The PDK used here is IHP SG13G2 with a modified .lib file: the timing, capacitance and power values were changed, while the .lef, .gds and wire RC files are unchanged. All results below are for the modified .lib, and differ from what the original PDK gives.

--- config.mk ---
export PLATFORM = ihp-sg13g2
export DESIGN_NAME = id_stage_q
export DESIGN_NICKNAME = d
export VERILOG_FILES = /design/src/rtl/id_stage_q.sv
export SDC_FILE = /design/constraint.sdc
export NUM_CORES = 1
export LEC_CHECK = 0
export BUFFER_PORTS_ARGS = -buffer_cell sg13g2_buf_2
export CORE_UTILIZATION = 40
export CTS_BUF_LIST = sg13g2_buf_2 sg13g2_buf_4 sg13g2_buf_8
export DETAILED_ROUTE_END_ITERATION = 6
export LIB_FILES = /design/modified/sg13g2_stdcell_typ_1p20V_25C.lib
export SLEW_MARGIN = 20
export SYNTH_ARGS = -nofsm -noshare
export SYNTH_HDL_FRONTEND = slang
export SYNTH_SLANG_ARGS = --single-unit
--- constraint.sdc ---
create_clock -name clk -period 1.6 [get_ports clk]
set_input_delay 0.24 -clock clk [delete_from_list [all_inputs] [get_ports clk]]
set_output_delay 0.24 -clock clk [all_outputs]
set_load 0.005 [all_outputs]
--- src/rtl/id_stage_q.sv ---
// RV32I decode stage: combinational decode into a DEPTH-entry output queue with valid/ready on both sides.
// Optional illegal-instruction marking is compiled in with `define ID_ILLEGAL_TRAP_EN.
module id_stage_q #(
  parameter int DEPTH = 2,
  parameter int CNT_W = $clog2(DEPTH + 1)
) (
  input  logic             clk,
  input  logic             rst,
  input  logic             flush,
  input  logic             in_valid,
  output logic             in_ready,
  input  logic [31:0]      in_pc,
  input  logic [31:0]      in_inst,
  input  logic [31:0]      in_inst_enable,
  output logic             out_valid,
  input  logic             out_ready,
  output logic [31:0]      out_pc,
  output logic [4:0]       out_rd,
  output logic [4:0]       out_rs1,
  output logic [4:0]       out_rs2,
  output logic             out_alu_src_1,
  output logic             out_alu_src_2,
  output logic [31:0]      out_alu_imm_1,
  output logic [31:0]      out_alu_imm_2,
  output logic [7:0]       out_alu_op,
  output logic [7:0]       out_mem_op,
  output logic [7:0]       out_csr_op,
  output logic             out_gpr_we,
  output logic             out_load,
  output logic             out_store,
  output logic             out_illegal,
  output logic [CNT_W-1:0] occupancy
);

  localparam int PTR_W = $clog2(DEPTH);
  localparam logic [CNT_W-1:0] DEPTH_C = CNT_W'(DEPTH);
  localparam logic [31:0] USED_EN = 32'h3B00_3131;

  typedef struct packed {
    logic [31:0] pc;
    logic [4:0]  rd;
    logic [4:0]  rs1;
    logic [4:0]  rs2;
    logic        alu_src_1;
    logic        alu_src_2;
    logic [31:0] alu_imm_1;
    logic [31:0] alu_imm_2;
    logic [7:0]  alu_op;
    logic [7:0]  mem_op;
    logic [7:0]  csr_op;
    logic        gpr_we;
    logic        load;
    logic        store;
    logic        illegal;
  } entry_t;

  localparam entry_t IDLE = '{pc: 32'd0, rd: 5'd0, rs1: 5'd0, rs2: 5'd0,
                              alu_src_1: 1'b0, alu_src_2: 1'b0,
                              alu_imm_1: 32'd0, alu_imm_2: 32'd0,
                              alu_op: 8'hFF, mem_op: 8'hFF, csr_op: 8'hFF,
                              gpr_we: 1'b1, load: 1'b1, store: 1'b1, illegal: 1'b0};

  logic is_lui, is_auipc, is_jal, is_jalr, is_branch;
  logic is_imm, is_reg, is_load, is_store, is_csr;
  logic csrrw, csrrs, csrrc, sys0;
  logic [2:0]  f3;
  logic [31:0] imm_u, imm_i, imm_s, imm_sel;
  logic        unused_bits;
  entry_t      dec;

  assign is_lui    = ~in_inst_enable[13];
  assign is_auipc  = ~in_inst_enable[5];
  assign is_jal    = ~in_inst_enable[27];
  assign is_jalr   = ~in_inst_enable[25];
  assign is_branch = ~in_inst_enable[24];
  assign is_imm    = ~in_inst_enable[4];
  assign is_reg    = ~in_inst_enable[12];
  assign is_load   = ~in_inst_enable[0];
  assign is_store  = ~in_inst_enable[8];
  assign is_csr    = ~in_inst_enable[28];

  assign f3    = in_inst[14:12];
  assign sys0  = is_csr & (f3 == 3'd0);
  assign csrrw = is_csr & (f3[1:0] == 2'b01);
  assign csrrs = is_csr & (f3[1:0] == 2'b10);
  assign csrrc = is_csr & (f3[1:0] == 2'b11);

  assign imm_u = {in_inst[31:12], 12'b0};
  assign imm_i = {{20{in_inst[31]}}, in_inst[31:20]};
  assign imm_s = {{20{in_inst[31]}}, in_inst[31:25], in_inst[11:7]};

  // Opcode comes from the fetch-side enables, so the raw opcode bits are not decoded here.
  assign unused_bits = ^{in_inst_enable & ~USED_EN, in_inst[6:0]};

  always_comb begin
    imm_sel = 32'd0;
    if (is_lui | is_auipc)                     imm_sel = imm_u;
    else if (is_load | is_imm | is_jalr | is_jal) imm_sel = imm_i;
    else if (is_store)                          imm_sel = imm_s;

    dec           = IDLE;
    dec.pc        = in_pc;
    dec.rd        = in_inst[11:7];
    dec.rs1       = in_inst[19:15];
    dec.rs2       = in_inst[24:20];
    dec.alu_src_1 = ~(is_load | is_store | is_imm | is_reg | is_branch);
    dec.alu_src_2 = ~(is_reg | is_branch);
    dec.alu_imm_1 = (is_auipc | is_jal | is_jalr) ? in_pc : 32'd0;
    dec.alu_imm_2 = (is_jal | is_jalr) ? 32'd4 : imm_sel;

    if (is_lui | is_auipc | is_jal | is_jalr | is_load | is_store) dec.alu_op = 8'hFB;
    else if (is_branch) dec.alu_op = 8'hFA;
    else if (is_imm | is_reg) begin
      case (f3)
        3'd0:    dec.alu_op = (is_reg & in_inst[30]) ? 8'hFA : 8'hFB;
        3'd1:    dec.alu_op = 8'hD8;
        3'd2:    dec.alu_op = 8'h7A;
        3'd3:    dec.alu_op = 8'hBA;
        3'd4:    dec.alu_op = 8'hFC;
        3'd5:    dec.alu_op = in_inst[30] ? 8'hF0 : 8'hE8;
        3'd6:    dec.alu_op = 8'hFD;
        default: dec.alu_op = 8'hFE;
      endcase
    end else dec.alu_op = 8'hF8;

    dec.mem_op = ~{is_load & (f3 == 3'd0), is_load & (f3 == 3'd1), is_load & (f3 == 3'd2),
                   is_load & (f3 == 3'd4), is_load & (f3 == 3'd5),
                   is_store & (f3 == 3'd0), is_store & (f3 == 3'd1), is_store & (f3 == 3'd2)};
    dec.csr_op = {1'b0, ~(sys0 & (in_inst[22:20] == 3'd0)), ~(sys0 & (in_inst[22:20] == 3'd1)),
                  ~(sys0 & (in_inst[22:20] == 3'd2)), ~csrrw, ~csrrs, ~csrrc, ~in_inst[14]};
    dec.gpr_we = ~((in_inst[11:7] != 5'd0) &
                   (is_lui | is_auipc | is_jal | is_jalr | is_load | is_imm | is_reg |
                    csrrw | csrrs | csrrc));
    dec.load   = ~is_load;
    dec.store  = ~is_store;
`ifdef ID_ILLEGAL_TRAP_EN
    dec.illegal = ~(is_lui | is_auipc | is_jal | is_jalr | is_branch | is_imm | is_reg |
                    is_load | is_store | is_csr) | (in_inst[1:0] != 2'b11);
    if (dec.illegal) begin
      dec.gpr_we      = 1'b1;
      dec.mem_op      = 8'hFF;
      dec.load        = 1'b1;
      dec.store       = 1'b1;
      dec.csr_op[7:1] = 7'h7F;
    end
`else
    dec.illegal = 1'b0;
`endif
  end

  logic [PTR_W-1:0] rd_ptr_q, rd_ptr_d, wr_ptr_q, wr_ptr_d;
  logic [CNT_W-1:0] cnt_q, cnt_d;
  logic             push, pop;
  entry_t           mem_q [DEPTH];
  entry_t           head;

  assign in_ready  = (cnt_q < DEPTH_C);
  assign out_valid = (cnt_q != '0);
  // Reset and flush both suppress the queue update of the same cycle.
  assign push      = in_valid & in_ready & ~flush & rst;
  assign pop       = out_valid & out_ready & ~flush & rst;

  always_comb begin
    rd_ptr_d = rd_ptr_q;
    wr_ptr_d = wr_ptr_q;
    cnt_d    = cnt_q;
    if (flush) begin
      rd_ptr_d = '0;
      wr_ptr_d = '0;
      cnt_d    = '0;
    end else begin
      if (push) wr_ptr_d = wr_ptr_q + 1'b1;
      if (pop)  rd_ptr_d = rd_ptr_q + 1'b1;
      case ({push, pop})
        2'b10:   cnt_d = cnt_q + 1'b1;
        2'b01:   cnt_d = cnt_q - 1'b1;
        default: cnt_d = cnt_q;
      endcase
    end
  end

  always_ff @(posedge clk) begin
    if (!rst) begin
      rd_ptr_q <= '0;
      wr_ptr_q <= '0;
      cnt_q    <= '0;
    end else begin
      rd_ptr_q <= rd_ptr_d;
      wr_ptr_q <= wr_ptr_d;
      cnt_q    <= cnt_d;
    end
  end

  always_ff @(posedge clk) begin
    if (push) mem_q[wr_ptr_q] <= dec;
  end

  assign head          = out_valid ? mem_q[rd_ptr_q] : IDLE;
  assign occupancy     = cnt_q;
  assign out_pc        = head.pc;
  assign out_rd        = head.rd;
  assign out_rs1       = head.rs1;
  assign out_rs2       = head.rs2;
  assign out_alu_src_1 = head.alu_src_1;
  assign out_alu_src_2 = head.alu_src_2;
  assign out_alu_imm_1 = head.alu_imm_1;
  assign out_alu_imm_2 = head.alu_imm_2;
  assign out_alu_op    = head.alu_op;
  assign out_mem_op    = head.mem_op;
  assign out_csr_op    = head.csr_op;
  assign out_gpr_we    = head.gpr_we;
  assign out_load      = head.load;
  assign out_store     = head.store;
  assign out_illegal   = head.illegal;

endmodule

--- ihp-sg13g2_excerpts/config.mk ---
# From ihp-sg13g2/config.mk (excerpt)
# A value set with ?= is a default, which the design's own settings replace.
export DONT_USE_CELLS += \
sg13g2_lgcp_1 \
sg13g2_sighold \
sg13g2_slgcp_1 \
sg13g2_dfrbp_2
export MIN_ROUTING_LAYER    ?= Metal2
export MAX_ROUTING_LAYER    ?= Metal5
--- ihp-sg13g2_excerpts/tech.lef ---
# From ihp-sg13g2/lef/sg13g2_tech.lef (excerpt)
LAYER Metal1
  TYPE ROUTING ;
  DIRECTION HORIZONTAL ;
  PITCH 0.42 ;
  WIDTH 0.16 ;
END Metal1
LAYER Metal2
  TYPE ROUTING ;
  DIRECTION VERTICAL ;
  PITCH 0.48 ;
  WIDTH 0.20 ;
END Metal2
LAYER Metal3
  TYPE ROUTING ;
  DIRECTION HORIZONTAL ;
  PITCH 0.42 ;
  WIDTH 0.20 ;
END Metal3
LAYER Metal4
  TYPE ROUTING ;
  DIRECTION VERTICAL ;
  PITCH 0.48 ;
  WIDTH 0.20 ;
END Metal4
LAYER Metal5
  TYPE ROUTING ;
  DIRECTION HORIZONTAL ;
  PITCH 0.42 ;
  WIDTH 0.20 ;
END Metal5
# From ihp-sg13g2/lef/sg13g2_stdcell.lef (excerpt)
SITE CoreSite
  CLASS CORE ;
  SIZE 0.48 BY 3.78 ;
END CoreSite
--- ihp-sg13g2_excerpts/setRC.tcl ---
# From ihp-sg13g2/setRC.tcl (excerpt)
# kohm/um and pF/um, for estimates until the routed wires are extracted.
set_layer_rc -layer Metal2 -resistance 2.53519E-03 -capacitance 1.69121E-04
set_layer_rc -layer Metal3 -resistance 1.54329E-03 -capacitance 1.82832E-04
set_layer_rc -layer Metal4 -resistance 6.31424E-04 -capacitance 1.66454E-04
set_layer_rc -layer Metal5 -resistance 6.84051E-04 -capacitance 8.57431E-05
set_wire_rc -signal -resistance 2.07259E-03 -capacitance 1.73072E-04
set_wire_rc -clock -resistance 2.48603E-03 -capacitance 1.44812E-04
--- ihp-sg13g2_excerpts/modified/cells.lib ---
/* modified .lib (not the original values) */
/* An excerpt, not the whole library; the values are the modified ones that the flow read. Cells:
   for some kinds of gate, the type with the most total area after synthesis of the first run. It
   also covers part of the worst setup path after layout of the first run. Some of that path's arcs
   have their delay table, with only the index points near the path's slews and loads. Further
   tables are examples, with their first few index points only. Everything else is left out. */
/* /design/modified/sg13g2_stdcell_typ_1p20V_25C.lib (modified) */
library (sg13g2_stdcell_typ_1p20V_25C) {
  delay_model : table_lookup;
  capacitive_load_unit (1,pf);
  leakage_power_unit : "1pW";
  time_unit : "1ns";
  voltage_unit : "1V";
  nom_voltage : 1.2;
  power_lut_template (POWER_7x7ds1) {
    variable_1 : input_transition_time;
    variable_2 : total_output_net_capacitance;
  }
  lu_table_template (TIMING_DELAY_7x7ds1) {
    variable_1 : input_net_transition;
    variable_2 : total_output_net_capacitance;
  }
  power_lut_template (passive_POWER_7x1ds1) {
    variable_1 : input_transition_time;
  }
  cell (sg13g2_a21oi_1) {
    area : 9.072;
    cell_leakage_power : 169.426;
    pin (Y) {
      direction : "output";
      function : "!((A1*A2)+B1)";
      max_capacitance : 0.3;
      timing () {
        related_pin : "A1";
        timing_sense : negative_unate;
        timing_type : combinational;
        cell_rise (TIMING_DELAY_7x7ds1) {
          index_1 ("0.0186, 0.0966, 0.174");
          index_2 ("0.001, 0.0234, 0.039");
          values ( \
            "0.0853766, 0.325239, 0.4891", \
            "0.132219, 0.384315, 0.548947", \
            "0.157861, 0.433983, 0.600709" \
          );
        }
      }
    }
    pin (A1) {
      direction : "input";
      capacitance : 0.00226044;
      rise_capacitance : 0.00223944;
      fall_capacitance : 0.00228144;
    }
    pin (A2) {
      direction : "input";
      capacitance : 0.00228712;
      rise_capacitance : 0.00232187;
      fall_capacitance : 0.00225237;
    }
    pin (B1) {
      direction : "input";
      capacitance : 0.00215872;
      rise_capacitance : 0.0022116;
      fall_capacitance : 0.00210584;
    }
  }
  cell (sg13g2_and3_1) {
    area : 12.7008;
    cell_leakage_power : 195.06;
    pin (X) {
      direction : "output";
      function : "(A*B*C)";
      max_capacitance : 0.3;
      timing () {
        related_pin : "A";
        timing_sense : positive_unate;
        timing_type : combinational;
        cell_rise (TIMING_DELAY_7x7ds1) {
          index_1 ("0.0186, 0.0966, 0.174");
          index_2 ("0.001, 0.0234");
          values ( \
            "0.138447, 0.254882", \
            "0.187418, 0.30464", \
            "0.223067, 0.342653" \
          );
        }
      }
    }
    pin (A) {
      direction : "input";
      capacitance : 0.00271322;
      rise_capacitance : 0.0027056;
      fall_capacitance : 0.00272083;
    }
    pin (B) {
      direction : "input";
      capacitance : 0.00269042;
      rise_capacitance : 0.00273549;
      fall_capacitance : 0.00264535;
    }
    pin (C) {
      direction : "input";
      capacitance : 0.00269905;
      rise_capacitance : 0.00275697;
      fall_capacitance : 0.00264113;
    }
  }
  cell (sg13g2_buf_1) {
    area : 7.2576;
    cell_leakage_power : 146.722;
    pin (X) {
      direction : "output";
      function : "A";
      max_capacitance : 0.3;
      timing () {
        related_pin : "A";
        timing_sense : positive_unate;
        timing_type : combinational;
        cell_rise (TIMING_DELAY_7x7ds1) {
          index_1 ("0.0966, 0.174, 0.3294");
          index_2 ("0.001, 0.0234, 0.039");
          values ( \
            "0.102058, 0.18355, 0.237236", \
            "0.127659, 0.210058, 0.263642", \
            "0.163477, 0.249326, 0.302809" \
          );
        }
        cell_fall (TIMING_DELAY_7x7ds1) {
          index_1 ("0.0186, 0.0966, 0.174, 0.3294, 0.6408");
          index_2 ("0.001, 0.0234, 0.039");
          values ( \
            "0.0648189, 0.132706, 0.175612", \
            "0.105142, 0.174827, 0.217815", \
            "0.129668, 0.201061, 0.244182", \
            "0.163252, 0.239344, 0.282349", \
            "0.207464, 0.291845, 0.334892" \
          );
        }
      }
    }
    pin (A) {
      direction : "input";
      capacitance : 0.00199178;
      rise_capacitance : 0.0020176;
      fall_capacitance : 0.00196596;
    }
  }
  cell (sg13g2_buf_2) {
    area : 9.072;
    pin (X) {
      direction : "output";
      function : "A";
      max_capacitance : 0.6;
      timing () {
        related_pin : "A";
        timing_sense : positive_unate;
        timing_type : combinational;
        cell_fall (TIMING_DELAY_7x7ds1) {
          index_1 ("0.0186, 0.0966");
          index_2 ("0.001, 0.0468");
          values ( \
            "0.0750887, 0.150759", \
            "0.119714, 0.196983" \
          );
        }
      }
    }
    pin (A) {
      direction : "input";
      capacitance : 0.00230495;
      rise_capacitance : 0.00234344;
      fall_capacitance : 0.00226646;
    }
  }
  cell (sg13g2_dfrbpq_1) {
    area : 48.9888;
    cell_leakage_power : 964.875;
    pin (Q) {
      direction : "output";
      function : "IQ";
      max_capacitance : 0.3;
    }
    pin (CLK) {
      direction : "input";
      capacitance : 0.00210496;
      rise_capacitance : 0.00225671;
      fall_capacitance : 0.00192791;
      internal_power () {
        rise_power (passive_POWER_7x1ds1) {
          index_1 ("0.0186, 0.0966, 0.174");
          values ( \
            "0.0082851, 0.00799537, 0.00801517" \
          );
        }
      }
    }
    pin (D) {
      direction : "input";
      capacitance : 0.00107891;
      rise_capacitance : 0.00107124;
      fall_capacitance : 0.00108659;
    }
    pin (RESET_B) {
      direction : "input";
      capacitance : 0.00386586;
      rise_capacitance : 0.00387341;
      fall_capacitance : 0.00385957;
    }
    ff (IQ,IQN) {
      clear : "RESET_B'";
      clocked_on : "CLK";
      next_state : "D";
    }
  }
  cell (sg13g2_dfrbpq_2) {
    area : 50.8032;
    pin (Q) {
      direction : "output";
      function : "IQ";
      max_capacitance : 0.6;
      timing () {
        related_pin : "CLK";
        timing_sense : non_unate;
        timing_type : rising_edge;
        cell_fall (TIMING_DELAY_7x7ds1) {
          index_1 ("0.0186, 0.0966");
          index_2 ("0.001, 0.0468, 0.078");
          values ( \
            "0.195151, 0.268128, 0.309147", \
            "0.239116, 0.312009, 0.353072" \
          );
        }
      }
    }
    pin (CLK) {
      direction : "input";
      capacitance : 0.00211209;
      rise_capacitance : 0.00226409;
      fall_capacitance : 0.00193474;
    }
    pin (D) {
      direction : "input";
      capacitance : 0.00108169;
      rise_capacitance : 0.00107413;
      fall_capacitance : 0.00108926;
    }
    pin (RESET_B) {
      direction : "input";
      capacitance : 0.00389935;
      rise_capacitance : 0.00390722;
      fall_capacitance : 0.00389279;
    }
    ff (IQ,IQN) {
      clear : "RESET_B'";
      clocked_on : "CLK";
      next_state : "D";
    }
  }
  cell (sg13g2_inv_1) {
    area : 5.4432;
    cell_leakage_power : 166.328;
    pin (Y) {
      direction : "output";
      function : "!(A)";
      max_capacitance : 0.3;
      timing () {
        related_pin : "A";
        timing_sense : negative_unate;
        timing_type : combinational;
        cell_rise (TIMING_DELAY_7x7ds1) {
          index_1 ("0.0186, 0.0966");
          index_2 ("0.001, 0.0234");
          values ( \
            "0.0380447, 0.157059", \
            "0.0736918, 0.235651" \
          );
        }
      }
    }
    pin (A) {
      direction : "input";
      capacitance : 0.00252336;
      rise_capacitance : 0.0025689;
      fall_capacitance : 0.00247782;
    }
  }
  cell (sg13g2_mux2_1) {
    area : 18.144;
    cell_leakage_power : 349.801;
    pin (X) {
      direction : "output";
      function : "(!S*A0)+(S*A1)";
      max_capacitance : 0.3;
      timing () {
        related_pin : "A0";
        timing_sense : positive_unate;
        timing_type : combinational;
        cell_rise (TIMING_DELAY_7x7ds1) {
          index_1 ("0.0186, 0.0966");
          index_2 ("0.001, 0.0234");
          values ( \
            "0.0839835, 0.159055", \
            "0.121735, 0.19716" \
          );
        }
      }
      internal_power () {
        related_pin : "S";
        rise_power (POWER_7x7ds1) {
          index_1 ("0.0186, 0.0966");
          index_2 ("0.001, 0.0234");
          values ( \
            "0.00816909, 0.00851163", \
            "0.00808689, 0.00841206" \
          );
        }
      }
    }
    pin (A0) {
      direction : "input";
      capacitance : 0.00311422;
      rise_capacitance : 0.00316177;
      fall_capacitance : 0.00306665;
    }
    pin (A1) {
      direction : "input";
      capacitance : 0.00323076;
      rise_capacitance : 0.00327813;
      fall_capacitance : 0.0031834;
    }
    pin (S) {
      direction : "input";
      capacitance : 0.00565635;
      rise_capacitance : 0.00570818;
      fall_capacitance : 0.00560451;
    }
  }
  cell (sg13g2_nand2_1) {
    area : 7.2576;
    cell_leakage_power : 127.556;
    pin (Y) {
      direction : "output";
      function : "!(A*B)";
      max_capacitance : 0.3;
      internal_power () {
        related_pin : "B";
        rise_power (POWER_7x7ds1) {
          index_1 ("0.0186, 0.0966");
          index_2 ("0.001, 0.0234");
          values ( \
            "0.00109335, 0.00117604", \
            "0.00100784, 0.00109974" \
          );
        }
      }
    }
    pin (A) {
      direction : "input";
      capacitance : 0.0026262;
      rise_capacitance : 0.00266415;
      fall_capacitance : 0.00258824;
    }
    pin (B) {
      direction : "input";
      capacitance : 0.00271009;
      rise_capacitance : 0.00281739;
      fall_capacitance : 0.00260278;
    }
  }
  cell (sg13g2_nand3_1) {
    area : 9.072;
    pin (Y) {
      direction : "output";
      function : "!(A*B*C)";
      max_capacitance : 0.3;
      timing () {
        related_pin : "C";
        timing_sense : negative_unate;
        timing_type : combinational;
        cell_fall (TIMING_DELAY_7x7ds1) {
          index_1 ("0.0186, 0.0966");
          index_2 ("0.001, 0.0234");
          values ( \
            "0.0925848, 0.311871", \
            "0.134286, 0.362496" \
          );
        }
      }
    }
    pin (A) {
      direction : "input";
      capacitance : 0.00262059;
      rise_capacitance : 0.00265332;
      fall_capacitance : 0.00258786;
    }
    pin (B) {
      direction : "input";
      capacitance : 0.00273864;
      rise_capacitance : 0.00283457;
      fall_capacitance : 0.0026427;
    }
    pin (C) {
      direction : "input";
      capacitance : 0.00271104;
      rise_capacitance : 0.00282123;
      fall_capacitance : 0.00260086;
    }
  }
  cell (sg13g2_nor2_1) {
    area : 7.2576;
    cell_leakage_power : 150.921;
    pin (Y) {
      direction : "output";
      function : "!(A+B)";
      max_capacitance : 0.3;
    }
    pin (A) {
      direction : "input";
      capacitance : 0.00276702;
      rise_capacitance : 0.00274108;
      fall_capacitance : 0.00279295;
    }
    pin (B) {
      direction : "input";
      capacitance : 0.00265634;
      rise_capacitance : 0.00272342;
      fall_capacitance : 0.00258926;
    }
  }
  cell (sg13g2_nor2b_2) {
    area : 12.7008;
    pin (Y) {
      direction : "output";
      function : "!(A+!B_N)";
      max_capacitance : 0.6;
      timing () {
        related_pin : "A";
        timing_sense : negative_unate;
        timing_type : combinational;
        cell_rise (TIMING_DELAY_7x7ds1) {
          index_1 ("0.0186, 0.0966");
          index_2 ("0.001, 0.0468");
          values ( \
            "0.05745, 0.312137", \
            "0.0959409, 0.378194" \
          );
        }
      }
    }
    pin (A) {
      direction : "input";
      capacitance : 0.0051612;
      rise_capacitance : 0.00530346;
      fall_capacitance : 0.00501895;
    }
    pin (B_N) {
      direction : "input";
      capacitance : 0.00243923;
      rise_capacitance : 0.00247977;
      fall_capacitance : 0.00239869;
    }
  }
  cell (sg13g2_o21ai_1) {
    area : 9.072;
    cell_leakage_power : 167.165;
    pin (Y) {
      direction : "output";
      function : "!((A1+A2)*B1)";
      max_capacitance : 0.3;
      timing () {
        related_pin : "A2";
        timing_sense : negative_unate;
        timing_type : combinational;
        cell_rise (TIMING_DELAY_7x7ds1) {
          index_1 ("0.0186, 0.0966");
          index_2 ("0.001, 0.0234, 0.039");
          values ( \
            "0.105856, 0.391619, 0.585962", \
            "0.159094, 0.456106, 0.651086" \
          );
        }
      }
    }
    pin (A1) {
      direction : "input";
      capacitance : 0.00252866;
      rise_capacitance : 0.00259813;
      fall_capacitance : 0.00245919;
    }
    pin (A2) {
      direction : "input";
      capacitance : 0.00250545;
      rise_capacitance : 0.00264566;
      fall_capacitance : 0.00236525;
    }
    pin (B1) {
      direction : "input";
      capacitance : 0.00240722;
      rise_capacitance : 0.00247472;
      fall_capacitance : 0.00233973;
    }
  }
  cell (sg13g2_or2_1) {
    area : 9.072;
    cell_leakage_power : 235.535;
    pin (X) {
      direction : "output";
      function : "(A+B)";
      max_capacitance : 0.3;
      timing () {
        related_pin : "A";
        timing_sense : positive_unate;
        timing_type : combinational;
        cell_rise (TIMING_DELAY_7x7ds1) {
          index_1 ("0.0186, 0.0966");
          index_2 ("0.001, 0.0234");
          values ( \
            "0.0851137, 0.184735", \
            "0.141231, 0.241642" \
          );
        }
      }
    }
    pin (A) {
      direction : "input";
      capacitance : 0.00204906;
      rise_capacitance : 0.00204122;
      fall_capacitance : 0.0020569;
    }
    pin (B) {
      direction : "input";
      capacitance : 0.00190661;
      rise_capacitance : 0.00194964;
      fall_capacitance : 0.00186357;
    }
  }
  cell (sg13g2_tiehi) {
    area : 7.2576;
    cell_leakage_power : 112.648;
    pin (L_HI) {
      direction : "output";
      function : "1";
    }
  }
  cell (sg13g2_xnor2_1) {
    area : 14.5152;
    cell_leakage_power : 490.813;
    pin (Y) {
      direction : "output";
      function : "!(A^B)";
      max_capacitance : 0.3;
      timing () {
        related_pin : "A";
        timing_sense : non_unate;
        timing_type : combinational;
        cell_rise (TIMING_DELAY_7x7ds1) {
          index_1 ("0.0186, 0.0966");
          index_2 ("0.001, 0.0234");
          values ( \
            "0.0609236, 0.208785", \
            "0.0917703, 0.244813" \
          );
        }
      }
    }
    pin (A) {
      direction : "input";
      capacitance : 0.0059591;
      rise_capacitance : 0.00599428;
      fall_capacitance : 0.00592392;
    }
    pin (B) {
      direction : "input";
      capacitance : 0.00539361;
      rise_capacitance : 0.00541619;
      fall_capacitance : 0.00537103;
    }
  }
}
Results with the modified .lib:
# == Use of the excerpt's cells after synthesis of the first run ==
# synth_cell_usage
cell,count,total_area_um2
dfrbpq_1,283,13863.8
nand2_1,314,2278.9
mux2_1,106,1923.3
a21oi_1,185,1678.3
o21ai_1,131,1188.4
nor2_1,62,450.0
buf_1,59,428.2
buf_2,43,390.1
nand3_1,34,308.4
inv_1,10,54.4
and3_1,4,50.8
or2_1,4,36.3
xnor2_1,1,14.5
nor2b_2,1,12.7
tiehi,1,7.3
types not in the excerpt (17),202,2121.0
all cells,1440,24806.5

# == Slew, load and delay along the final worst setup path of the first run ==
# Extracted parasitics: loads include the wires, and delays are computed at the effective capacitance, not at the whole load.
# layout_launch
path_kind,reg2reg
launch_clock_arrival_ns,0.3679
# layout_path_arcs
cell,pins,edge_in_out,wire_delay_in_ns,input_transition_ns,load_cap_pF,arc_delay_ns
dfrbpq_2,CLK->Q,rise->fall,0.0000,0.0413,0.0085,0.2198
buf_2,A->X,fall->fall,0.0001,0.0318,0.0083,0.0948
buf_8,A->X,fall->fall,0.0000,0.0320,0.0152,0.0915
buf_8,A->X,fall->fall,0.0003,0.0266,0.0147,0.0881
nor2b_2,A->Y,fall->rise,0.0002,0.0261,0.0125,0.1258
buf_1,A->X,rise->rise,0.0002,0.1264,0.0035,0.1211
nand3_1,C->Y,rise->fall,0.0000,0.0350,0.0139,0.2283
buf_1,A->X,fall->fall,0.0001,0.2622,0.0116,0.1836
buf_8,A->X,fall->fall,0.0002,0.0621,0.1093,0.1470
buf_1,A->X,fall->fall,0.0035,0.0712,0.0111,0.1232
buf_8,A->X,fall->fall,0.0002,0.0543,0.0185,0.1060
o21ai_1,A2->Y,fall->rise,0.0002,0.0289,0.0053,0.1682
# layout_capture
arrival_time_ns,2.0705
required_ns,1.7760
setup_slack_ns,-0.2945

Results with the modified .lib:
==> results.md, run 1 <==
- Dominant synthesized flop cell: dfrbpq_1
- Synthesized area per cell: 17.23 sq um
- Iteration-0 DRC Markers: around 560
- Largest net degree at the start of global routing: 9
- Setup TNS: -38.01 ns
- GRT overflow: 0
- Cts hold-fix bufs: 0
- Core Rows: 65
- WL Metal2: 33.53 mm
- CTS Buffer Depth: 3
- CTS tree: built
- Top post-synthesis cells by area: dfrbpq_1 56%, nand2_1 9.2%, mux2_1 7.8%
- Final Hold Viols: 0
- IO Port Bufs: approximately 220
- Fin crit share: 118.4%
- Worst slew pin tran: 0.3935 ns
- Fmax: roughly 530 MHz
- Number of distinct library cells after synthesis: 32
- Max-Slew Margin vs Limit: 84.31%
- DRT Pass-1 Iters: 4
- Via count: ~12k
- Reg-to-reg slack, setup: -0.29 ns
- # fillers: approximately 3.0k
- GRT Overall Usage: 9.138%
- GP Congestion: 0.5184
- Run status: complete, but fails checks
- Share of cells above drive strength 1: 31.29%
- Static leakage: 3.354 uW
- Starting Density: 40.61%
- Critical Path RT: 1.78 ns
- CTS Buf Count: between 40 and 50
- Avg WL per Cell: 27.27 um
- Die height: between 200 and 300 um
- Die X-Extent: between 200 and 300 um
- Critical path data arrival time: between 2 and 2.5 ns
- Synth top area share: 55.89%
- Yosys top cell by area: dfrbpq_1
- Max Slew Vio Count: 0
- Core area: 0.06109 sq mm
- Number of remaining DRC errors: 0
- # diodes: 0
- RSZ-0062 raised after global routing: yes
- Placed inst area: 0.03067 sq mm
- Area delta synth->final: 48.99%
- Htree depth: 3
- Power per cell area: 382.6 mW/mm^2
- Final ANT Viol Nets: 0
- Root Buffer: buf_8
- Final Power: roughly 14000 uW
- Reg clk slew, reported paths: 0.04 ns
- Setup crit start kind: flip-flop
- Final WS setup: -0.2945 ns
- Vias in the first global route: 12.07k
- First-pass GRT wire length: 86.53 mm
- Insertion delay to the later sink of the worst-skew pair: 0.37 ns
- Syn. warnings: 1
- Post-DR vias/cell: 5.349
- # setup viols final: 360
- Type of the most critical hold path: primary input to flip-flop
- Critical Path End Type: flip-flop
- VDD IR max: 0.02113 V
- Wire length on Metal4: 1.172 mm
- Critical path class: flip-flop to flip-flop
- Dpl cells: 2086
- Post-DP HPWL: 44.32 mm
- Failing checks: setup timing
- Nets: around 2.3k
- Tap cells: 0
- Sequential-to-total area share from yosys stat: 55.89%
- Register area: 0.01387 sq mm
- Mapped Area: roughly 0.025 sq mm
- Max-fanout violation count: 0
- Footprint of the multi-input gates: 0.01064 sq mm
- WL Metal3: 24.90 mm
- Setup Skew: 0.01817 ns
- Min Tclk post-route: 1.894 ns
- Clock sink total: between 200 and 300
- FF+latch count, synth: 283
- Reported max-cap violation count: 0
- Initial antenna violation count: 0
- Full die area: 0.08067 sq mm
- Detailed Route WL: 59.61 mm
- Final Non-Filler Cells: 2186
- Final instance area: 0.03696 sq mm
- Synth Instances: about 1.4k
- IO Pins: 246
- Max FO, Critical Path: 8
## metrics by stage
step / hold WS, ns / util (%) / setup slack, ns
finish: 0.1243 / 60.50 / -0.2945
global route: 0.07277 / 60.50 / -0.3556
CTS: 0.09146 / 55.46 / -0.2682
detailed placement: 0.3548 / 50.21 / -0.4951
global placement: 0.3532 / 50.16 / -0.3068
floorplan: 0.3422 / - / 0.07718
## what timing repair did
| item | 4_1_cts | 5_1_grt |
|---|---|---|
| pin swaps | 66 | 80 |
| endpoints found under the setup margin | 156 | 402 |
| setup buffers | 18 | 39 |
| gates resized for setup | 273 | 275 |
| endpoints found under the hold margin | 0 | 0 |
## placed cells by master (no fill, tap or decap), drive strengths merged
cell    synthesis  layout
a21oi         185     185
a221oi          4       4
and2            4       4
and3            4       4
and4            1       1
buf           122     585
dfrbpq        283     283
inv            10      11
mux2          106     106
nand2         314     314
nand2b        145     145
nand3          34      34
nand3b          2       2
nand4           3       3
nor2           62      62
nor2b           7       7
nor3           10      10
nor4            4       4
o21ai         131     131
or2             4       4
or4             1       1
tiehi           1     283
tielo           1       1
xnor2           1       1
xor2            1       1
## worst max-delay path, cell delays in order (launching register included)
cell      delay (ns)
dfrbpq_2        0.22
buf_2           0.09
buf_8           0.09
buf_8           0.09
nor2b_2         0.13
buf_1           0.12
nand3_1         0.23
buf_1           0.18
buf_8           0.15
buf_1           0.12
buf_8           0.11
o21ai_1         0.17
## worst paths after layout
kind | cells after the start | endpoint | from
max | 11 | mem_q[1][25] | occupancy[1]
min reg2reg | 1 | mem_q[1][103] | mem_q[1][103]
min | 2 | mem_q[0][127] | in_pc[20]
max reg2reg | 11 | mem_q[1][25] | occupancy[1]
## power by group
part,internal (uW),switching [uW]
Clock,1800,1630
Sequential,8430,475
Combinational,900,898
## cells in the mapped netlist, types with 2 or more instances
| cell | number |
|---|---|
| nand2_1 | 314 |
| dfrbpq_1 | 283 |
| a21oi_1 | 185 |
| nand2b_1 | 144 |
| o21ai_1 | 131 |
| mux2_1 | 106 |
| nor2_1 | 62 |
| buf_1 | 59 |
| buf_2 | 43 |
| nand3_1 | 34 |
| buf_4 | 11 |
| inv_1 | 10 |
| buf_8 | 9 |
| nor3_1 | 8 |
| nor2b_1 | 6 |
| a221oi_1 | 4 |
| and2_1 | 4 |
| and3_1 | 4 |
| or2_1 | 4 |
| nand4_1 | 3 |
| nand3b_1 | 2 |
| nor3_2 | 2 |
| nor4_1 | 2 |
| nor4_2 | 2 |
## sequential cells by signal, indices dropped and copies added (netlist names), named ones only
| name | cells |
|---|---|
| occupancy | 2 |
| wr_ptr_q | 1 |
| mem_q | 278 |
| rd_ptr_q | 1 |
## cell type report
| cell class | count | share of cell area (%) |
|---|---|---|
| Sequential cell | 283 | 37.52 |
| Timing Repair Buffer | 536 | 24.80 |
| Clock buffer | 49 | 3.127 |
| Inverter | 10 | 0.1522 |
| Clock inverter | 1 | 0.02946 |
| Tie cell | 284 | 5.577 |
| Multi-Input combinational cell | 1023 | 28.80 |
## per-layer routing
layer | part of all wire, % | GRT usage (%)
Metal2 | 56 | 22.87
Metal3 | 42 | 14.40
Metal4 | 2.0 | 0.1277
Metal5 | 0 | 0
## kinds of logic (layout without fill, tap and decap cells)
kind of cell              Yosys count  count (layout)  synth area share (%)
AOI/OAI and AO/OA                 320             320                 11.79
xor gates and xnor gates            2               2                0.1170
buffers and inverters             132             596                 5.018
DFF                               283             283                 55.89
muxes                             106             106                 7.753
other                               2             284               0.05851
and+or+nand+nor                   595             595                 19.38
Note: power is estimated with default switching activity, not from simulation.
==> inputs of run 2 (changes only) <==
CORE_UTILIZATION = 51   (was 40)
GPL_TIMING_DRIVEN = 0   (was unset)
PLACE_DENSITY = 0.75   (was unset)
Results with the modified .lib:
==> run 2 against run 1 <==
Compared with the run above:
- the run still ends with setup timing unresolved
- clock power grew 3%
- count of clock-buffer cells in the layout grew 1
- setup slack lost 0.073 ns
- fmax shrank 3.7%
- critical path depth shrank 5
- wire length grew 38%
- combinational power grew 12%
- via count grew 20%
- power grew 2.7%
- register-to-register slack lost 0.02 ns
- hold slack gained 0.0014 ns
- critical endpoint is now out_alu_imm_2[30]
- highest routed layer is now Metal5
==> results.md, run 2 (same netlist as run 1, synthesis figures left out) <==
- Run status: complete, but fails checks
- Failing checks: setup timing
- Placed inst area: 0.02953 sq mm
- Reported max-cap violation count: 0
- Starting Density: 52.37%
- Number of remaining DRC errors: 0
- Critical Path Source: occupancy[0]
- # diodes: 0
- Reg clk slew, reported paths: 0.04 ns
- Post-DR vias/cell: 6.383
- VDD IR max: around 0.009 V
- Max-fanout violation count: 0
- Max FFs per register: 278
- Power per cell area: 385.5 mW/mm^2
- Max-Slew Margin vs Limit: 75.19%
- Worst slew pin tran: 0.6220 ns
- Max Slew Vio Count: 0
- Via count: 14.02k
- Final ANT Viol Nets: 0
- Area delta synth->final: 51.81%
- Nets: roughly 2.3k
- Post-DP HPWL: 52.71 mm
- Hold path depth: 2
- Fin crit share: 122.9%
- Core area: about 0.047 sq mm
- Htree depth: 3
- Root Buffer: buf_8
- # fillers: around 1.6k
- Die X-Extent: 255.5 um
- Post-place setup slack: -1.113 ns
- Reg2reg start: occupancy[1]
- Final Hold Viols: 0
- Detailed Route WL: 82.42 mm
- Fin Hold WS: 0.1257 ns
- Critical path class: flip-flop to output port
- Critical path data arrival time: around 1.7 ns
- Tap cells: 0
- Setup TNS: -71.28 ns
- Static leakage: 1.760 uW
- Largest net degree at the start of global routing: 9
- Clock sink total: between 200 and 300
- Setup crit start kind: flip-flop
- Worst reg2reg path endpoint: mem_q[0][27]
- Avg WL per Cell: approximately 38 um
- Register area: 0.01387 sq mm
- GP Congestion: 0.5172
- # setup viols final: 405
- DRT Pass-1 Iters: 5
- Type of the most critical hold path: primary input to flip-flop
- Fmax: approximately 510 MHz
- Cell count of the worst reg-to-reg path: 13
- Die height: 255.5 um
- CTS Buf Count: 45
- Insertion delay to the later sink of the worst-skew pair: approximately 0.36 ns
- First-pass GRT wire length: 101.9 mm
- Critical Path End Type: output port
- Setup Skew: 0.01544 ns
- CP Capture Point: out_alu_imm_2[30]
- IO Port Bufs: roughly 210
- Initial antenna violation count: 0
- Final instance area: approximately 0.038 sq mm
- Most common cell after layout, fill and taps aside: tiehi
- CTS Buffer Depth: 3
- Vias in the first global route: 12.80k
- GRT overflow: 0
- Dpl cells: 2038
- Full die area: between 0.06 and 0.07 sq mm
- Footprint of the multi-input gates: approximately 0.011 sq mm
- Core Rows: 57
- Share of cells above drive strength 1: 34.74%
- Min Tclk post-route: between 1.5 and 2 ns
- Cts hold-fix bufs: 0
- Critical Path RT: 1.36 ns
- CTS tree: built
- Reg-to-reg slack, setup: -0.31 ns
- GRT Overall Usage: 13.91%
- Reg with most FFs: mem_q
- Max FO, Critical Path: 8
- RSZ-0062 raised after global routing: yes
- IO Pins: 246
- Iteration-0 DRC Markers: between 1k and 1.5k
- Final WS setup: -0.3672 ns
- Final Non-Filler Cells: about 2.2k
- Most frequent cells in the layout: 283 x tiehi, 280 x dfrbpq_1, 264 x buf_2
run 2: final cells by class:
| cell class | instances | share of cell area, % |
|---|---|---|
| repair buffers | 431 | 18.51 |
| plain buffers | 114 | 7.222 |
| inverters | 10 | 0.1590 |
| clock inverters | 1 | 0.02891 |
| tie cells | 284 | 5.473 |
| flip-flops and latches | 283 | 36.83 |
| multi-input cells | 1023 | 28.68 |
| clock buffers | 50 | 3.093 |
run 2: stage by stage:
| step | utilization, % | power (uW) |
|---|---|---|
| floorplan | - | 9636 |
| global placement | 60.73 | 10130 |
| detailed placement | 62.34 | 10300 |
| CTS | 73.23 | 13910 |
| global route | 79.50 | 14970 |
| finish | 79.50 | 14520 |
run 2: repair_timing:
item                                   CTS  global route
setup endpoints to repair              403           401
pin swaps                               90            81
cloned                                   0             0
setup buffers                           54            70
resized for setup                      543           286
endpoints found under the hold margin    0             0
run 2: critical path, cell delays in order, from the launching register on:
cell      delay, ns
dfrbpq_2       0.22
or2_1          0.18
inv_4          0.18
buf_2          0.20
buf_4          0.18
a21oi_2        0.24
buf_2          0.18
run 2: power breakdown:
part           internal [uW]  switching [uW]  total (uW)
registers               8430             541        8970
logic                    906            1110        2020
clock network           1810            1710        3530
total                  11200            3360       14500
run 2: worst min path at each step:
stage,start,endpoint,slack (ns)
after global routing,in_pc[21],mem_q[0][128],0.09
after global placement,mem_q[1][99],mem_q[1][99],0.35
after CTS,in_pc[21],mem_q[1][128],0.10
after floorplan,mem_q[1][107],mem_q[1][107],0.34
final,in_pc[21],mem_q[0][128],0.13
after detailed placement,mem_q[1][103],mem_q[1][103],0.35
run 2: metal layers:
layer | wire length [um] | vias up | track usage (%)
Metal3 | 32420 | 1011 | 21.44
Metal5 | 107 | - | 0
Metal4 | 9489 | 13 | 1.066
Metal1 | - | 6261 | -
Metal2 | 40410 | 6732 | 34.56
==> inputs of run 3 (changes only) <==
CTS_CLUSTER_SIZE = 5   (was unset)
PLACE_DENSITY = 0.71   (was 0.75)
SETUP_SLACK_MARGIN = 0.2   (was unset)
Results with the modified .lib:
==> run 3 against run 2 <==
Compared with the run above:
- global-route usage barely moved
- largest cell class unchanged
- first-iteration DRC count fell by 1.9%
- utilization rose by 2.6 points
- the flow finishes with violations (fanout limit, setup timing)
- die area did not move
- count of clock-buffer cells in the layout rose by 31
==> results.md, run 3 (same netlist as run 1, synthesis figures left out) <==
- Worst reg2reg path endpoint: mem_q[0][87]
- Static leakage: 1.641 uW
- Max Slew Vio Count: 0
- Setup TNS: -82.77 ns
- GRT overflow: 0
- Cell count of the worst reg-to-reg path: 12
- Critical path class: flip-flop to output port
- Iteration-0 DRC Markers: 1356
- CP max stage delay: 0.24 ns
- Footprint of the multi-input gates: 0.01077 sq mm
- Fin crit share: 128.8%
- Clock sink total: 283
- Max-Slew Margin vs Limit: a little under three quarters
- Post-place setup slack: -1.139 ns
- GRT Overall Usage: 13.90%
- # diodes: 0
- CP Capture Point: out_alu_imm_2[4]
- Setup crit start kind: flip-flop
- Min Tclk post-route: 2.061 ns
- CTS Buffer Depth: 3
- Type of the most critical hold path: primary input to flip-flop
- First-pass GRT wire length: 101.7 mm
- Area delta synth->final: 56.71%
- Final WS setup: -0.4612 ns
- Max FO, Critical Path: 8
- Nets: 2311
- Detailed Route WL: 83.26 mm
- Critical-path top delay cell: dfrbpq_2
- Die X-Extent: 255.5 um
- RSZ-0062 raised after global routing: yes
- Reg clk slew, reported paths: roughly 0.030 ns
- Fin Hold WS: 0.08087 ns
- Max FFs per register: 278
- Post-DR vias/cell: ~6.4
- CP cell instances: or2_1 -> buf_8 -> inv_16 -> buf_1 -> buf_1 -> buf_8 -> buf_16 -> a21oi_2 -> buf_2
- Max-fanout violation count: 1
- VDD IR max: 0.004691 V
- Number of remaining DRC errors: 0
- # setup viols final: 402
- Setup Skew: 0.01135 ns
- Largest net degree at the start of global routing: 17
- Reported max-cap violation count: 0
- Register area: 0.01387 sq mm
- Initial antenna violation count: 0
- Reg with most FFs: mem_q
- Final instance area: 0.03887 sq mm
- Tap cells: 0
- WL Metal2: 42.37 mm
- Vias in the first global route: 12.62k
- Die height: 255.5 um
- Via count: 14.17k
- # fillers: 1540
- Critical path data arrival time: 1.82 ns
- Reg2reg start: occupancy[1]
- Avg WL per Cell: 37.57 um
- Most frequent cells in the layout: 283 x tiehi, 280 x dfrbpq_1, 253 x buf_2
- CTS Buf Count: 74
- IO Port Bufs: around 210
- Core Rows: between 50 and 60
- Insertion delay to the later sink of the worst-skew pair: 0.40 ns
- Root Buffer: buf_8
- IO Pins: 246
- Critical Path RT: 1.36 ns
- DRT Pass-1 Iters: 5
- Critical Path End Type: output port
- CTS tree: built
- Share of cells above drive strength 1: 35.83%
- Post-DP HPWL: 52.89 mm
- Starting Density: between 50 and 60%
- Final Hold Viols: 0
- CP top delay family: buffers and inverters
- GP Congestion: 0.5156
- Placed inst area: 0.02957 sq mm
- Wire length on Metal4: 8.677 mm
- Reg-to-reg slack, setup: -0.39 ns
- Failing checks: fanout limit, setup timing
- Core area: 0.04737 sq mm
- Buf/Inv on CP: 7
- Htree depth: 4
- Most common cell after layout, fill and taps aside: tiehi
- Full die area: 0.06530 sq mm
- Metal2 GRT Util: 35.97%
- Metal4 GRT Util: 0.6955%
- Final ANT Viol Nets: 0
- CP Depth: 9
- Power per cell area: 413.1 mW/mm^2
- Fmax: 485.2 MHz
- Run status: complete, but fails checks
- Metal3 GRT Util: 20.61%
- Worst slew pin tran: slightly above 0.7 ns
- Critical Path Source: occupancy[1]
- Most used routing layer: Metal2
- WL Metal3: 31.84 mm
-- run 3: cell types whose count changed in the layout (fill, tap and decap cells not counted), moves of 7 or more --
cell     delta
nor2_1      +7
nand2_2    -10
nand2_1    +10
buf_2      -11
buf_8      +68
buf_4      -17
nor2_2      -7
buf_1      -23
-- run 3: final cells by class --
class	count	area share, %
clock buffer	81	4.915
inverter	10	0.2147
sequential	283	35.68
timing repair buffer	412	18.17
clock inverter	1	0.01867
tie	284	5.302
buffer	122	8.000
multi-input combinational	1023	27.71
-- run 3: worst min path at each step --
| stage | from | endpoint | slack, ns | cells past startpoint |
|---|---|---|---|---|
| after detailed placement | mem_q[1][113] | mem_q[1][113] | 0.35 | 1 |
| after global placement | mem_q[1][111] | mem_q[1][111] | 0.35 | 1 |
| final | in_pc[26] | mem_q[1][133] | 0.08 | 2 |
| after CTS | in_pc[26] | mem_q[0][133] | 0.05 | 2 |
| after global routing | in_pc[25] | mem_q[0][132] | 0.04 | 2 |
| after floorplan | mem_q[1][107] | mem_q[1][107] | 0.34 | 1 |
-- run 3: what timing repair did --
| action | 4_1_cts | 5_1_grt |
|---|---|---|
| setup endpoints to repair | 416 | 417 |
| setup buffers | 24 | 72 |
| gates resized for setup | 532 | 312 |
| endpoints found under the hold margin | 0 | 0 |
| hold buffers | 0 | 0 |
| pin swaps | 98 | 73 |
-- run 3: power breakdown --
part	total [uW]	switching, uW	internal, uW
sequential	9000	551	8450
combinational	2060	1110	948
clock	5000	2040	2960
-- run 3: metal layers --
| layer | part of all wire [%] | up-vias |
|---|---|---|
| Metal5 | 0.44 | - |
| Metal4 | 10 | 27 |
| Metal3 | 38 | 941 |
| Metal2 | 51 | 6892 |
| Metal1 | - | 6312 |
-- run 3: through the flow --
stage          util (%)  std cells  power, uW
3_5_place_dp      62.44       2038      10290
6_report          82.07       2216      16060
3_3_place_gp      60.83       1933      10130
5_1_grt           82.07       2216      16540
4_1_cts           74.84       2144      15350
2_1_floorplan         -       1722       9639
-- run 3: worst reg2reg max path: cells and delay by family (launching register included) --
family	cells	stage delay (ns)
AOI/OAI and AO/OA	1	0.24
and+or+nand+nor	2	0.29
buffers and inverters	9	1.01
DFF	1	0.23
